**config.mk**
```make
export PLATFORM = ihp-sg13g2
export DESIGN_NAME = uart_rx
export DESIGN_NICKNAME = d
export VERILOG_FILES = /design/src/rtl/uart_rx.sv
export SDC_FILE = /design/constraint.sdc
export NUM_CORES = 1
export LEC_CHECK = 0
export ABC_AREA = 1
export ABC_CLOCK_PERIOD_IN_PS = 2000
export BUFFER_PORTS_ARGS = -buffer_cell sg13g2_buf_4
export CORE_MARGIN = 20
export CORE_UTILIZATION = 55
export CTS_BUF_LIST = sg13g2_buf_8
export DETAILED_ROUTE_END_ITERATION = 12
export GPL_ROUTABILITY_DRIVEN = 0
export HOLD_SLACK_MARGIN = 0.12
export MAX_ROUTING_LAYER = Metal4
export PLACE_DENSITY = 0.82
export SLEW_MARGIN = 15
export SYNTH_ARGS = -nofsm -noshare
export SYNTH_HDL_FRONTEND = slang
export SYNTH_SLANG_ARGS = --single-unit
```
**constraint.sdc**
```tcl
create_clock -name clk_rx -period 2 [get_ports clk_rx]
set_input_delay 0.4 -clock clk_rx [delete_from_list [all_inputs] [get_ports clk_rx]]
set_output_delay 0.4 -clock clk_rx [all_outputs]
set_load 0.05 [all_outputs]
```
**src/rtl/uart_rx.sv**
```systemverilog
// ---------------------------------------------------------------------------
// uart_rx
// UART receiver. It accepts 8N1 frames, LSB first, and buffers each received
// byte in an internal first-word-fall-through FIFO. The receiver contains a
// two-flop input synchroniser, a free-running 16x oversample enable, the
// receive FSM and the FIFO.
//
// Ports
//   clk_rx         in   system clock
//   rst_n_clk_rx   in   asynchronous reset, active low
//   rxd_rx         in   serial receive line (asynchronous, idle high)
//   rx_dout        out  [7:0] head of FIFO, valid while rx_fifo_empty=0
//   read_en        in   pop the head of the FIFO (ignored when empty)
//   rx_fifo_empty  out  FIFO holds no bytes
//   rx_fifo_full   out  FIFO holds FIFO_DEPTH bytes
//   frm_err        out  one-cycle pulse: stop bit sampled low
//   overrun        out  one-cycle pulse: good byte dropped, FIFO full
// ---------------------------------------------------------------------------
module uart_rx #(
    parameter int BAUD_RATE  = 57_600,
    parameter int CLOCK_RATE = 50_000_000,
    parameter int FIFO_DEPTH = 16
) (
    input  logic       clk_rx,
    input  logic       rst_n_clk_rx,
    input  logic       rxd_rx,
    output logic [7:0] rx_dout,
    input  logic       read_en,
    output logic       rx_fifo_empty,
    output logic       rx_fifo_full,
    output logic       frm_err,
    output logic       overrun
);

    // Round-to-nearest divider for the 16x oversample enable.
    function automatic int calc_div(input int clk_hz, input int baud);
        return (clk_hz + 8 * baud) / (16 * baud);
    endfunction

    localparam int DIV    = calc_div(CLOCK_RATE, BAUD_RATE);
    localparam int BAUD_W = (DIV > 1) ? $clog2(DIV) : 1;
    localparam logic [BAUD_W-1:0] DIV_LAST = BAUD_W'(DIV - 1);
    localparam int AW = $clog2(FIFO_DEPTH);
    localparam int CW = AW + 1;
    localparam logic [CW-1:0] FULL_CNT = CW'(FIFO_DEPTH);

    localparam logic [2:0] S_IDLE  = 3'd0;
    localparam logic [2:0] S_START = 3'd1;
    localparam logic [2:0] S_DATA  = 3'd2;
    localparam logic [2:0] S_STOP  = 3'd3;
    localparam logic [2:0] S_BREAK = 3'd4;

    logic              rxd_meta_q, rxd_s_q;
    logic [BAUD_W-1:0] baud_cnt_q, baud_cnt_d;
    logic              baud_x16_en;
    logic [2:0]        state_q, state_d;
    logic [3:0]        os_cnt_q, os_cnt_d;
    logic [2:0]        bit_idx_q, bit_idx_d;
    logic [7:0]        shift_q, shift_d;
    logic              byte_done;
    logic              frm_err_q, frm_err_d;
    logic              overrun_q, overrun_d;
    logic [7:0]        mem_q [FIFO_DEPTH];
    logic [7:0]        mem_d [FIFO_DEPTH];
    logic [AW-1:0]     wr_ptr_q, wr_ptr_d;
    logic [AW-1:0]     rd_ptr_q, rd_ptr_d;
    logic [CW-1:0]     count_q, count_d;
    logic              do_push, do_pop;

    // Synchroniser flops reset to the idle-high line level so that reset
    // release never looks like a start edge.
    always_ff @(posedge clk_rx or negedge rst_n_clk_rx) begin
        if (!rst_n_clk_rx) begin
            rxd_meta_q <= 1'b1;
            rxd_s_q    <= 1'b1;
        end else begin
            rxd_meta_q <= rxd_rx;
            rxd_s_q    <= rxd_meta_q;
        end
    end

    // Free-running oversample divider; frame activity never restarts it, so
    // the start-edge detection jitter is at most one enable period.
    assign baud_x16_en = (baud_cnt_q == DIV_LAST);

    always_comb begin
        baud_cnt_d = baud_x16_en ? '0 : baud_cnt_q + 1'b1;
    end

    always_comb begin
        state_d   = state_q;
        os_cnt_d  = os_cnt_q;
        bit_idx_d = bit_idx_q;
        shift_d   = shift_q;
        byte_done = 1'b0;
        frm_err_d = 1'b0;
        if (baud_x16_en) begin
            case (state_q)
                S_IDLE: begin
                    if (!rxd_s_q) begin
                        state_d  = S_START;
                        os_cnt_d = '0;
                    end
                end
                S_START: begin
                    // Re-check the line at mid start bit to reject glitches.
                    if (os_cnt_q == 4'd7) begin
                        if (!rxd_s_q) begin
                            state_d   = S_DATA;
                            os_cnt_d  = '0;
                            bit_idx_d = '0;
                        end else begin
                            state_d = S_IDLE;
                        end
                    end else begin
                        os_cnt_d = os_cnt_q + 4'd1;
                    end
                end
                S_DATA: begin
                    // os_cnt wraps 15 -> 0 naturally; sample lands mid-bit.
                    os_cnt_d = os_cnt_q + 4'd1;
                    if (os_cnt_q == 4'd15) begin
                        shift_d   = {rxd_s_q, shift_q[7:1]};
                        bit_idx_d = bit_idx_q + 3'd1;
                        if (bit_idx_q == 3'd7) begin
                            state_d = S_STOP;
                        end
                    end
                end
                S_STOP: begin
                    os_cnt_d = os_cnt_q + 4'd1;
                    if (os_cnt_q == 4'd15) begin
                        if (rxd_s_q) begin
                            byte_done = 1'b1;
                            state_d   = S_IDLE;
                        end else begin
                            frm_err_d = 1'b1;
                            state_d   = S_BREAK;
                        end
                    end
                end
                S_BREAK: begin
                    // Wait for the line to return high so a held-low line
                    // cannot produce a stream of bogus frames.
                    if (rxd_s_q) begin
                        state_d = S_IDLE;
                    end
                end
                default: state_d = S_IDLE;
            endcase
        end
    end

    // A pop in the same cycle frees a slot, so a push into a full FIFO is
    // still accepted when read_en is high.
    always_comb begin
        do_pop    = read_en && (count_q != '0);
        do_push   = byte_done && ((count_q != FULL_CNT) || do_pop);
        overrun_d = byte_done && !do_push;
        mem_d     = mem_q;
        if (do_push) begin
            mem_d[wr_ptr_q] = shift_q;
        end
        wr_ptr_d = do_push ? wr_ptr_q + 1'b1 : wr_ptr_q;
        rd_ptr_d = do_pop  ? rd_ptr_q + 1'b1 : rd_ptr_q;
        count_d  = count_q;
        if (do_push && !do_pop) begin
            count_d = count_q + 1'b1;
        end else if (!do_push && do_pop) begin
            count_d = count_q - 1'b1;
        end
    end

    always_ff @(posedge clk_rx or negedge rst_n_clk_rx) begin
        if (!rst_n_clk_rx) begin
            baud_cnt_q <= '0;
            state_q    <= S_IDLE;
            os_cnt_q   <= '0;
            bit_idx_q  <= '0;
            shift_q    <= '0;
            frm_err_q  <= 1'b0;
            overrun_q  <= 1'b0;
            wr_ptr_q   <= '0;
            rd_ptr_q   <= '0;
            count_q    <= '0;
            for (int i = 0; i < FIFO_DEPTH; i++) begin
                mem_q[i] <= '0;
            end
        end else begin
            baud_cnt_q <= baud_cnt_d;
            state_q    <= state_d;
            os_cnt_q   <= os_cnt_d;
            bit_idx_q  <= bit_idx_d;
            shift_q    <= shift_d;
            frm_err_q  <= frm_err_d;
            overrun_q  <= overrun_d;
            wr_ptr_q   <= wr_ptr_d;
            rd_ptr_q   <= rd_ptr_d;
            count_q    <= count_d;
            for (int i = 0; i < FIFO_DEPTH; i++) begin
                mem_q[i] <= mem_d[i];
            end
        end
    end

    assign rx_dout       = mem_q[rd_ptr_q];
    assign rx_fifo_empty = (count_q == '0);
    assign rx_fifo_full  = (count_q == FULL_CNT);
    assign frm_err       = frm_err_q;
    assign overrun       = overrun_q;

endmodule

```
Yosys cells after proc, flatten, opt, wreduce, memory -nomap -nowiden:

Index checks and enable logic that the tools add are counted.

* equal/unequal tests: 17
* $lt $le $gt $ge: 3
* add/sub/neg operators: 7
* bitwise gates (word level): 2
* muxes and demuxes: 33
* reductions and logical operators: 20

Operators by type and width (number)
* $bwmux W128: 1
* $bmux W8 S4: 1
* $demux W8 S4: 1
* $mux W3: 10
* $mux W8: 3
* $pmux W3 S5: 1
* $ne A2 B2 Y1 const B: 7
* $add A4 B1 Y4 const B: 3
* $pmux W4 S3: 1
* $ge A5 B5 Y1 const B: 2
* $mux W5: 2
* $not A4 Y5: 2
* $mux W1: 8
* $mux W4: 2
* $reduce_and A7 Y1: 1
* $add A6 B1 Y6 const B: 1
* $eq A3 B2 Y1 const B: 2
* $eq A3 B3 Y1 const B: 2
* $eq A6 B6 Y1 const B: 1
* $logic_and A1 B1 Y1: 6
* $mux W6: 1
* $pmux W3 S2: 1
* $add A5 B1 Y5 const B: 1
* $eq A5 B5 Y1 const B: 1
* other kinds (19): 21

* output and inout bits: 12
* register bits: 169
* word-level logic and storage cells: 110
* input bits: 4

Longest topological paths before layout:

Gate-level depths: netlist (run 1).

* depth after elaboration: 9
* gate-level depth with buffers: 13

Least setup slack after synthesis (run 1):

No wires, ideal clock.

* path type: register to register
* start point: reg count_q[0]
* end point: reg count_q[4]
* cell stages (with the launch flop): 12
* buffers on the path: 0
* arrival time: 1.567 ns
* slack: 0.308 ns
* cell sequence: dfrbpq_1 -> nor2_1 -> nand2_1 -> nor2_1 -> nor2_1 -> nor3_2 -> inv_1 -> nor2_1 -> nand2b_1 -> nor2_1 -> nand2_1 -> xnor2_1

* word-level cells in the longest chain between the ends: 7
* elaborated cells on any way between the ends: 14
* those cells by class: add/sub (2); eq/ne (1); mux (2); reduce/logical (9)

RTL lines
* start: declaration: line 67 `logic [CW-1:0] count_q, count_d;`
* start signal: assignment: line 199 `count_q <= count_d;`
* parallel branches: the longest is 7 deep, another holds $sub A5 B1 Y5

Several ways; the timed one is not identified. The select of a mux whose other input is x is not followed.
A chain may end at the register's enable or synchronous reset.

Worst setup path after layout (run 1):

* start point: reg rd_ptr_q[0]
* end point: out rx_dout[6]

* word-level cells in the longest chain between the ends: 4

RTL lines
* start: declaration: line 66 `logic [AW-1:0] rd_ptr_q, rd_ptr_d;`
* start signal: assignment: line 198 `rd_ptr_q <= rd_ptr_d;`
* $not A4 Y5 (implied by the code): line 206 `assign rx_dout = mem_q[rd_ptr_q];`
* $bmux W8 S4: line 206
* $mux W8 (implied by the code) (2 in series): line 206
* end: declaration: line 27 `output logic [7:0] rx_dout,`

Every way passes these cells. The select of a mux whose other input is x is not followed.

==> results of run 1 <==
[layer usage]
layer   share of wire  vias up
Metal5              0        -
Metal4          0.057        0
Metal3           0.43      279
Metal2           0.51     3209
Metal1              -     3442
[state kept, by name (all words and copies together), names as in the netlist]
name,count
mem_q,128
shift_q,8
baud_cnt_q,6
count_q,5
os_cnt_q,4
rd_ptr_q,4
wr_ptr_q,4
bit_idx_q,3
state_q,3
frm_err,1
overrun,1
rxd_meta_q,1
rxd_s_q,1
[layout by cell type, fill, tap and decap left out]
| master | n |
|---|---|
| sg13g2_a21o_1 | 1 |
| sg13g2_a21oi_1 | 34 |
| sg13g2_a21oi_2 | 1 |
| sg13g2_a221oi_1 | 8 |
| sg13g2_a22oi_1 | 11 |
| sg13g2_and2_1 | 2 |
| sg13g2_buf_1 | 117 |
| sg13g2_buf_2 | 13 |
| sg13g2_buf_4 | 28 |
| sg13g2_buf_8 | 50 |
| sg13g2_dfrbpq_1 | 168 |
| sg13g2_dfrbpq_2 | 1 |
| sg13g2_inv_1 | 54 |
| sg13g2_inv_2 | 5 |
| sg13g2_inv_4 | 3 |
| sg13g2_mux2_1 | 1 |
| sg13g2_nand2_1 | 159 |
| sg13g2_nand2_2 | 32 |
| sg13g2_nand2b_1 | 49 |
| sg13g2_nand3_1 | 75 |
| sg13g2_nand4_1 | 1 |
| sg13g2_nor2_1 | 39 |
| sg13g2_nor2_2 | 5 |
| sg13g2_nor2b_1 | 5 |
| sg13g2_nor2b_2 | 2 |
| sg13g2_nor3_1 | 14 |
| sg13g2_nor3_2 | 2 |
| sg13g2_nor4_1 | 1 |
| sg13g2_o21ai_1 | 169 |
| sg13g2_xnor2_1 | 7 |
| sg13g2_xor2_1 | 1 |
[path summary, 6_finish.rpt]
kind                                          from                      to  slack, ns
setup / recovery           rd_ptr_q[0]$_DFFE_PN0P_              rx_dout[6]       0.12
hold / removal                rxd_meta_q$_DFF_PN1_       rxd_s_q$_DFF_PN1_       0.20
setup reg to reg            state_q[2]$_DFFE_PN0P_  mem_q[118]$_DFFE_PN0P_       0.17
hold reg to reg               rxd_meta_q$_DFF_PN1_       rxd_s_q$_DFF_PN1_       0.20
max in group asynchronous             rst_n_clk_rx   mem_q[12]$_DFFE_PN0P_       0.97
min in group asynchronous             rst_n_clk_rx   mem_q[84]$_DFFE_PN0P_       0.41
[layout make-up]
cell class	count	area [um^2]	share of cell area
sequential	169	8280	0.497
timing repair buffer	159	1400	0.0838
multi-input combinational	619	5470	0.328
clock buffer	49	1160	0.0693
clock inverter	9	49.0	0.00294
inverter	53	314	0.0188
[cells in the mapped netlist, types with 3 or more instances]
| library cell | n | share of area |
|---|---|---|
| sg13g2_nand2_2 | 32 | 0.023 |
| sg13g2_nand3_1 | 75 | 0.045 |
| sg13g2_buf_16 | 12 | 0.036 |
| sg13g2_buf_8 | 3 | 0.0047 |
| sg13g2_nor3_1 | 14 | 0.0084 |
| sg13g2_inv_4 | 3 | 0.0022 |
| sg13g2_xnor2_1 | 7 | 0.0067 |
| sg13g2_nand2b_1 | 49 | 0.029 |
| sg13g2_inv_1 | 48 | 0.017 |
| sg13g2_buf_4 | 15 | 0.014 |
| sg13g2_nor2_2 | 4 | 0.0029 |
| sg13g2_nor2b_1 | 5 | 0.0030 |
| sg13g2_dfrbpq_1 | 169 | 0.55 |
| sg13g2_nand2_1 | 159 | 0.076 |
| sg13g2_nor2_1 | 40 | 0.019 |
| sg13g2_a21oi_1 | 34 | 0.020 |
| sg13g2_a221oi_1 | 8 | 0.0077 |
| sg13g2_buf_1 | 31 | 0.015 |
| sg13g2_o21ai_1 | 169 | 0.10 |
| sg13g2_a22oi_1 | 11 | 0.0079 |
[cell families after synthesis]
group,count (synthesis),share of synthesized area
compound gates,224,0.139
xor+xnor,8,0.00768
buf+inv,115,0.0909
flops,169,0.547
mux,1,0.00120
simple gates,386,0.214
[repair_timing]
action	CTS	global route
pin swaps	0	5
setup buffers	4	15
endpoints found under the setup margin	11	98
gates resized for setup	8	12
[power by group through the flow]
| stage | Clock (W) | Sequential (W) | Combinational (W) |
|---|---|---|---|
| final | 0.00282 | 0.00476 | 0.00182 |
| after global routing | 0.00298 | 0.00476 | 0.00199 |
| after CTS | 0.00283 | 0.00475 | 0.00176 |
| after detailed placement | 0 | 0.00479 | 0.00173 |
| after global placement | 0 | 0.00478 | 0.00170 |
| after floorplan | 0 | 0.00476 | 0.00112 |
[critical path, stage by stage (launching register included)]
cell and delay, ns:
sg13g2_dfrbpq_2 0.22, sg13g2_buf_4 0.11, sg13g2_buf_2 0.11, sg13g2_o21ai_1 0.11
sg13g2_a21oi_1 0.05, sg13g2_a221oi_1 0.11, sg13g2_nor2_1 0.07, sg13g2_o21ai_1 0.16
sg13g2_nand2_1 0.11, sg13g2_buf_4 0.12
[metrics by stage]
step	util	setup TNS, ns	hold slack [ns]	setup slack (ns)
floorplan	-	0	0.184	0.308
global placement	0.565	0	0.186	0.0734
detailed placement	0.565	0	0.192	0.0192
CTS	0.612	0	0.187	0.0110
global route	0.619	-0.0458	0.180	-0.0425
finish	0.619	0	0.199	0.116
==> flow_summary.toml, run 1 <==
[worst_setup_path]
critical_path.endpoint_type = "output port"
setup.worst_path.class = "reg2out"
worstRegToRegCells = 11
critPathRequiredTime_ns = 1.60
crit_path_max_fanout = 8
crit_path_start_kind = "flop"
worstPathArrival_ns = 1.48

[synthesis]
synth-warning-count = 1
synth_top_flop_cell = "sg13g2_dfrbpq_1"
synth.lib_cells_used.distinct = 31
seq_area_frac_synth = 0.547
yosys_register_bits = 169
synth.cell_area_mm2 = 0.0151
postSynthNetCount = 907
synthesis.area_per_instance_um2 = 16.7
synthCells = 903

[die]
full_die_area_mm2 = 0.0424
die-width_um = 206
n_tap_cell = 0
initial_utilization = 0.562
placementRows = 43
die-height_um = 206
fp.coreArea_mm2 = 0.0269
io_pins = 16

[cells_and_area]
antenna_cells = 0
n_fill_cell = 1350
area.growth.synth_to_final_pct = 10.2
layoutNonFillerInstCount = 1058
stdcell_area_mm2 = 0.0167
num-nets-final = 1055
final_layout_size_suffix_gt1_frac = 0.134

[placed_design]
buffer_ports.inserted = 15
detailedPlacementHpwl_um = 20100
dpl_cell_area_mm2 = 0.0152
place.detailed.instances = 981

[power]
power.sequential.fraction = 0.506
worst_ir_drop_vdd_mv = 7.05
pwr_density_cell_mw_per_mm2 = 564
net_sw_frac = 0.243
power_report.internal_total_w = 0.00711
share_clk_of_total_power = 0.300
total_power_w = 0.00940
leakagePower_nw = 739
netSwitchingPower_w = 0.00229
p_comb_frac = 0.194

[cts]
clk_pin_slew_worst_paths_ns = 0.03
cts_tree = "done"
clkLatencyLatePin_ns = 0.31
clock_path_buffers = 3
ctsHoldBuffers = 0
htree_levels = 5
clock-sinks = 169
numCtsBuffers = 49
clk_root_buffer_cell = "sg13g2_buf_8"

[detailed_routing]
vias_per_cell = 6.55
detailroute.wirelength.metal3_um = 12000
wl_per_cell_um = 26.2
num_vias = 6930
drc = 0
metal4_length_um = 1580
detailedRoute.firstIterationViolations = 531
final_antenna_net_count = 0
drt-total-wl_um = 27700
drt_pre_antenna_iters = 5
drt-metal2-wl_um = 14200

[timing]
min_period_over_period = 0.942
final-setup-viol-count = 0
post-route-min-period_ns = 1.88
slew_violations = 0
slew_headroom = 0.881
clock.fmax_ghz = 0.531
tightest_slew_ns = 0.298
fin_worst_skew_ns = 0.00900
drv_fanout = 1
hold_viol = 0

[status]
violations = "max-fanout violations"
run_status = "finished with violations"

[global_route]
track_usage = 0.123
first_global_vias = 6718
globalRoutemetal3Util = 0.138
antenna_found_initial = 0
globalRouteOverflowTotal = 0
groute.layer.metal2.usage = 0.226
grt_busiest_layer = "Metal2"
grt_start_max_net_pins = 17
groute.layer.metal4.usage = 0.00191
grt_pass1_wl_um = 43600

[flow_run]
maxCapViolCount = 0

[worst_hold_path]
hp-class = "reg2reg"
holdPathStages = 0
(Power assumes the default switching activity.)
==> run 2, diff against run 1 <==
Settings changed: ABC_AREA 1 to not set.
==> run 2 against run 1 <==
Compared with the run above: the run still ends with max-fanout violations unresolved; critical path depth down 3; worst setup slack worse by 0.013 ns; count of clock-buffer cells in the layout unchanged; clock power is essentially flat; combinational power down 29%; wire length decreased by 16%; via count fell by 26%; hold slack worse by 0.0082 ns; largest cell class unchanged.
==> flow_summary.toml, run 2 <==
[global_route]
first_global_vias = 5393
globalRouteOverflowTotal = 0
track_usage = 0.106
grt_pass1_wl_um = 37500
antenna_found_initial = 0
grt_start_max_net_pins = 17

[synthesis]
synthesis.area_per_instance_um2 = 23.6
synth.cell_area_mm2 = 0.0148
ranking_of_synthesized_cells_by_area = "sg13g2_dfrbpq_1 56%, sg13g2_mux2_1 18%, sg13g2_mux4_1 8.5%, sg13g2_nand2_1 2.0%, sg13g2_buf_1 1.8%"
synth_top_flop_cell = "sg13g2_dfrbpq_1"
postSynthNetCount = 631
seq_area_frac_synth = 0.559
share_of_yosys_cell_area_claimed_by_the_top_area_cell_type = 0.559
synthTopCellsByCount = "169 x sg13g2_dfrbpq_1, 143 x sg13g2_mux2_1, 40 x sg13g2_nand2_1"
yosys.cell_count.top_type = "sg13g2_dfrbpq_1"
yosys_register_bits = 169
synthCells = 627
synth.lib_cells_used.distinct = 32
synth-warning-count = 1
synthDominantAreaCellType = "sg13g2_dfrbpq_1"

[timing]
setup_slack_ns = 0.103
slew_violations = 0
final-setup-viol-count = 0
min_period_over_period = 0.948
fin_worst_skew_ns = 0.00855
tns_ns = 0
clock.fmax_ghz = 0.527
tightest_slew_ns = 0.394
drv_fanout = 1
hold_viol = 0
rsz0062_at_grt = "no"
post-route-min-period_ns = 1.90
slew_headroom = 0.843

[die]
die-height_um = 204
initial_utilization = 0.570
fp.coreArea_mm2 = 0.0260
full_die_area_mm2 = 0.0417
io_pins = 16
placementRows = 42
die-width_um = 204
n_tap_cell = 0

[cells_and_area]
largest_register_ff_count = 128
max_flop_register = "mem_q"
layout_common_cells = "169 x sg13g2_dfrbpq_1, 143 x sg13g2_mux2_1, 77 x sg13g2_buf_1"
final_layout_size_suffix_gt1_frac = 0.123
antenna_cells = 0
reg_top3 = "mem_q (128), shift_q (8), baud_cnt_q (6)"
num-nets-final = 723
area.growth.synth_to_final_pct = 10.2
n_fill_cell = 1154
layout_commonest_cell = "sg13g2_dfrbpq_1"

[cts]
clock-sinks = 169
clkLatencyLatePin_ns = 0.31
numCtsBuffers = 49
postCtsSetupRepairBufs = 0
clk_pin_slew_worst_paths_ns = 0.03
clk_root_buffer_cell = "sg13g2_buf_8"
clock_path_buffers = 3
htree_levels = 5
cts_tree = "done"

[detailed_routing]
final_antenna_net_count = 0
num_vias = 5100
metal4_length_um = 593
wl_per_cell_um = 32.1
drt_pre_antenna_iters = 4
drc = 0
detailroute.wirelength.metal3_um = 9900
drt-metal2-wl_um = 12800
drt-total-wl_um = 23300
vias_per_cell = 7.02
detailedRoute.firstIterationViolations = 182

[worst_setup_path]
crit_path_start_kind = "flop"
crit_path_max_fanout = 5
max_stage_delay_ns = 0.31
critical_path.endpoint_type = "output port"
worstPathArrival_ns = 1.50
slowest_cell_on_crit_path = "sg13g2_mux4_1"
worst-path-buf-inv = 2
kind_of_cell_adding_the_most_delay_to_the_critical_path = "multiplexers"
critPathRequiredTime_ns = 1.60
setup.worst_path.class = "reg2out"
crit_chain = "buf_1, mux4_1, mux2_1, nand2_1, o21ai_1, buf_4"

[power]
pwr_density_cell_mw_per_mm2 = 542
worst_ir_drop_vdd_mv = 6.13
leakagePower_nw = 725
total_power_w = 0.00886

[worst_hold_path]
hp-class = "reg2reg"

[status]
run_status = "finished with violations"
violations = "max-fanout violations"

[placed_design]
buffer_ports.inserted = 15
pre_cts_setup_slack_ns = 0.279
detailedPlacementHpwl_um = 16600

[flow_run]
maxCapViolCount = 0
## run 2: logic make-up (layout without fill, tap and decap cells)
family | after synthesis | after routing | synth area share
xor+xnor | 14 | 14 | 0.0137
compound gates | 47 | 47 | 0.0300
buf+inv | 79 | 178 | 0.0464
flops | 169 | 169 | 0.559
mux | 176 | 176 | 0.260
simple gates | 142 | 142 | 0.0916
## run 2: worst paths after layout
kind / startpoint / to / slack (ns) / cells after the start
max: rd_ptr_q[0]$_DFFE_PN0P_ / rx_dout[5] / 0.10 / 6
min: rxd_meta_q$_DFF_PN1_ / rxd_s_q$_DFF_PN1_ / 0.19 / 0
max reg2reg: baud_cnt_q[0]$_DFF_PN0_ / bit_idx_q[1]$_DFFE_PN0P_ / 0.29 / 6
min reg2reg: rxd_meta_q$_DFF_PN1_ / rxd_s_q$_DFF_PN1_ / 0.19 / 0
max in group asynchronous: rst_n_clk_rx / mem_q[114]$_DFFE_PN0P_ / 1.05 / 4
min in group asynchronous: rst_n_clk_rx / mem_q[5]$_DFFE_PN0P_ / 0.48 / 2
## run 2: layout make-up
class | count | area [um^2] | share of cell area
Clock inverter | 9 | 49.0 | 0.00300
Sequential cell | 169 | 8280 | 0.507
Timing Repair Buffer | 103 | 905 | 0.0554
Clock buffer | 49 | 1160 | 0.0707
Multi-Input combinational cell | 379 | 5860 | 0.358
Inverter | 17 | 92.5 | 0.00566
## run 2: per-layer routing
layer   part of all wire  vias up  GRT usage
Metal1                 -     2598          -
Metal2              0.55     2395      0.195
Metal3              0.42      107      0.118
Metal4             0.025        0   0.000739
Metal5                 0        -          -
## run 2: power by group
part	switching (W)	internal (W)
Combinational	0.000452	0.000849
Clock	0.000999	0.00180
Sequential	0.0000849	0.00467
Total	0.00154	0.00733
## run 2: stage by stage
step / util / hold WS [ns] / std cells / instance area, um^2
floorplan: - / 0.184 / 627 / 14800
global route: 0.629 / 0.187 / 726 / 16300
global placement: 0.582 / 0.184 / 668 / 15100
CTS: 0.629 / 0.191 / 726 / 16300
finish: 0.629 / 0.191 / 726 / 16300
detailed placement: 0.582 / 0.184 / 668 / 15100
## run 2: what timing repair did
action | CTS | global route
hold buffers | 0 | 0
gates resized for setup | 0 | 2
setup endpoints to repair | 0 | 8
==> run 3, diff against run 2 <==
--- a/config.mk
+++ b/config.mk
@@ -6,4 +6,5 @@
 export NUM_CORES = 1
 export LEC_CHECK = 0
+export ABC_AREA = 0
 export ABC_CLOCK_PERIOD_IN_PS = 2000
 export BUFFER_PORTS_ARGS = -buffer_cell sg13g2_buf_4
==> constraint.sdc (replaced) <==
create_clock -name clk_rx -period 2 [get_ports clk_rx]
set_input_delay 0.2 -clock clk_rx [delete_from_list [all_inputs] [get_ports clk_rx]]
set_output_delay 0.2 -clock clk_rx [all_outputs]
set_load 0.05 [all_outputs]
==> run 3 against run 2 <==
Compared with the run above: the run still ends with max-fanout violations unresolved; cell count decreased by 0.28%; sequential cell count stayed put; power is essentially flat; hold slack worse by 0.031 ns; largest cell class unchanged.
==> flow_summary.toml, run 3 (synthesis results as in run 2) <==
[detailed_routing]
detailedRoute.firstIterationViolations = 265
wl_per_cell_um = 33.7
vias_per_cell = 7.14
num_vias = 5172
final_antenna_net_count = 0
drt_pre_antenna_iters = 4
drt-total-wl_um = 24400
drc = 0

[global_route]
grt_pass1_wl_um = 38300
first_global_vias = 5415
antenna_found_initial = 0
track_usage = 0.110
globalRouteOverflowTotal = 0
grt_start_max_net_pins = 17

[timing]
final-setup-viol-count = 0
rsz0062_at_grt = "no"
slew_violations = 0
post-route-min-period_ns = 1.86
min_period_over_period = 0.932
clock.fmax_ghz = 0.536
setup_slack_ns = 0.136
tightest_slew_ns = 0.403
slew_headroom = 0.839
fin_worst_skew_ns = 0.00607
tns_ns = 0
hold_viol = 0
drv_fanout = 1

[cells_and_area]
reg_top3 = "mem_q (128), shift_q (8), baud_cnt_q (6)"
max_flop_register = "mem_q"
antenna_cells = 0
layout_common_cells = "169 x sg13g2_dfrbpq_1, 143 x sg13g2_mux2_1, 72 x sg13g2_buf_1"
layout_commonest_cell = "sg13g2_dfrbpq_1"
layoutNonFillerInstCount = 724
final_layout_size_suffix_gt1_frac = 0.126
largest_register_ff_count = 128
num-nets-final = 721
area.growth.synth_to_final_pct = 10.1

[worst_setup_path]
slowest_cell_on_crit_path = "sg13g2_dfrbpq_1"
worstPathArrival_ns = 1.66
critical_path.endpoint_type = "output port"
max_stage_delay_ns = 0.35
setup.worst_path.class = "reg2out"
critPathRequiredTime_ns = 1.80
crit_path_start_kind = "flop"
crit_chain = "buf_2, mux4_1, mux2_1, nand2_1, o21ai_1, buf_4"
crit_path_max_fanout = 8

[status]
violations = "max-fanout violations"
run_status = "finished with violations"

[cts]
clock-sinks = 169
clock_path_buffers = 3
clk_root_buffer_cell = "sg13g2_buf_8"
clkLatencyLatePin_ns = 0.31
htree_levels = 5
numCtsBuffers = 49
clk_pin_slew_worst_paths_ns = 0.03
postCtsSetupRepairBufs = 0
cts_tree = "done"

[power]
leakagePower_nw = 728
net_sw_frac = 0.173
power.sequential.fraction = 0.538
p_comb_frac = 0.146
netSwitchingPower_w = 0.00153
share_clk_of_total_power = 0.316
power_report.internal_total_w = 0.00733
pwr_density_cell_mw_per_mm2 = 543
worst_ir_drop_vdd_mv = 7.89

[die]
die-height_um = 204
io_pins = 16
fp.coreArea_mm2 = 0.0260
placementRows = 42
die-width_um = 204
n_tap_cell = 0
full_die_area_mm2 = 0.0417
initial_utilization = 0.570

[placed_design]
pre_cts_setup_slack_ns = 0.225
place.detailed.instances = 665
buffer_ports.inserted = 15
detailedPlacementHpwl_um = 17200

[worst_hold_path]
hp-class = "in2reg"

[flow_run]
maxCapViolCount = 0
[run 3: final timing paths]
check	from	to	slack [ns]	depth (start not counted)
worst max-delay path	rd_ptr_q[0]$_DFFE_PN0P_	rx_dout[7]	0.14	6
worst min-delay path	read_en	overrun$_DFF_PN0_	0.16	4
worst max register to register	os_cnt_q[0]$_DFFE_PN0P_	mem_q[77]$_DFFE_PN0P_	0.19	6
worst min register to register	rxd_meta_q$_DFF_PN1_	rxd_s_q$_DFF_PN1_	0.19	0
max in group asynchronous	rst_n_clk_rx	mem_q[17]$_DFFE_PN0P_	1.18	4
min in group asynchronous	rst_n_clk_rx	wr_ptr_q[3]$_DFFE_PN0P_	0.22	2
[run 3: repair_timing]
item / CTS / global route
resized for setup: 0 / 2
endpoints found under the setup margin: 0 / 4
hold endpoints to repair: 1 / 0
hold buffers: 1 / 0
[run 3: final cells by class]
class                      instances  area [um^2]
timing repair buffer             101          889
clock buffer                      49         1160
inverter                          17         92.5
multi-input combinational        379         5860
clock inverter                     9         49.0
sequential                       169         8280
fill                            1146         9660
[run 3: worst max-delay path: cells and delay by family, from the launching register on]
kind | cells | cell delay (ns)
DFF | 1 | 0.35
buffers and inverters | 2 | 0.42
AOI/OAI and AO/OA | 1 | 0.06
and+or+nand+nor | 1 | 0.05
muxes | 2 | 0.47
[run 3: metrics by stage]
step / utilization / cell area [um^2] / hold WS [ns] / total power, W
2_1_floorplan: - / 14800 / 0.184 / 0.00585
5_1_grt: 0.628 / 16300 / 0.155 / 0.00910
6_report: 0.628 / 16300 / 0.161 / 0.00886
3_5_place_dp: 0.581 / 15100 / 0.184 / 0.00609
3_3_place_gp: 0.581 / 15100 / 0.184 / 0.00608
4_1_cts: 0.628 / 16300 / 0.138 / 0.00888
[run 3: power by group through the flow]
stage                     sequential (W)  clock [W]  combinational, W
after floorplan                  0.00473          0           0.00112
after global placement           0.00480          0           0.00128
after detailed placement         0.00481          0           0.00129
after CTS                        0.00477    0.00282           0.00129
after global routing             0.00478    0.00297           0.00135
final                            0.00477    0.00280           0.00130
[run 3: layer usage]
metal	track usage	part of all wire	routed length, um	vias up
Metal1	-	-	-	2588
Metal3	0.122	0.42	10300	131
Metal4	0.000739	0.044	1070	0
Metal2	0.204	0.53	13000	2453
Metal5	-	0	0	-
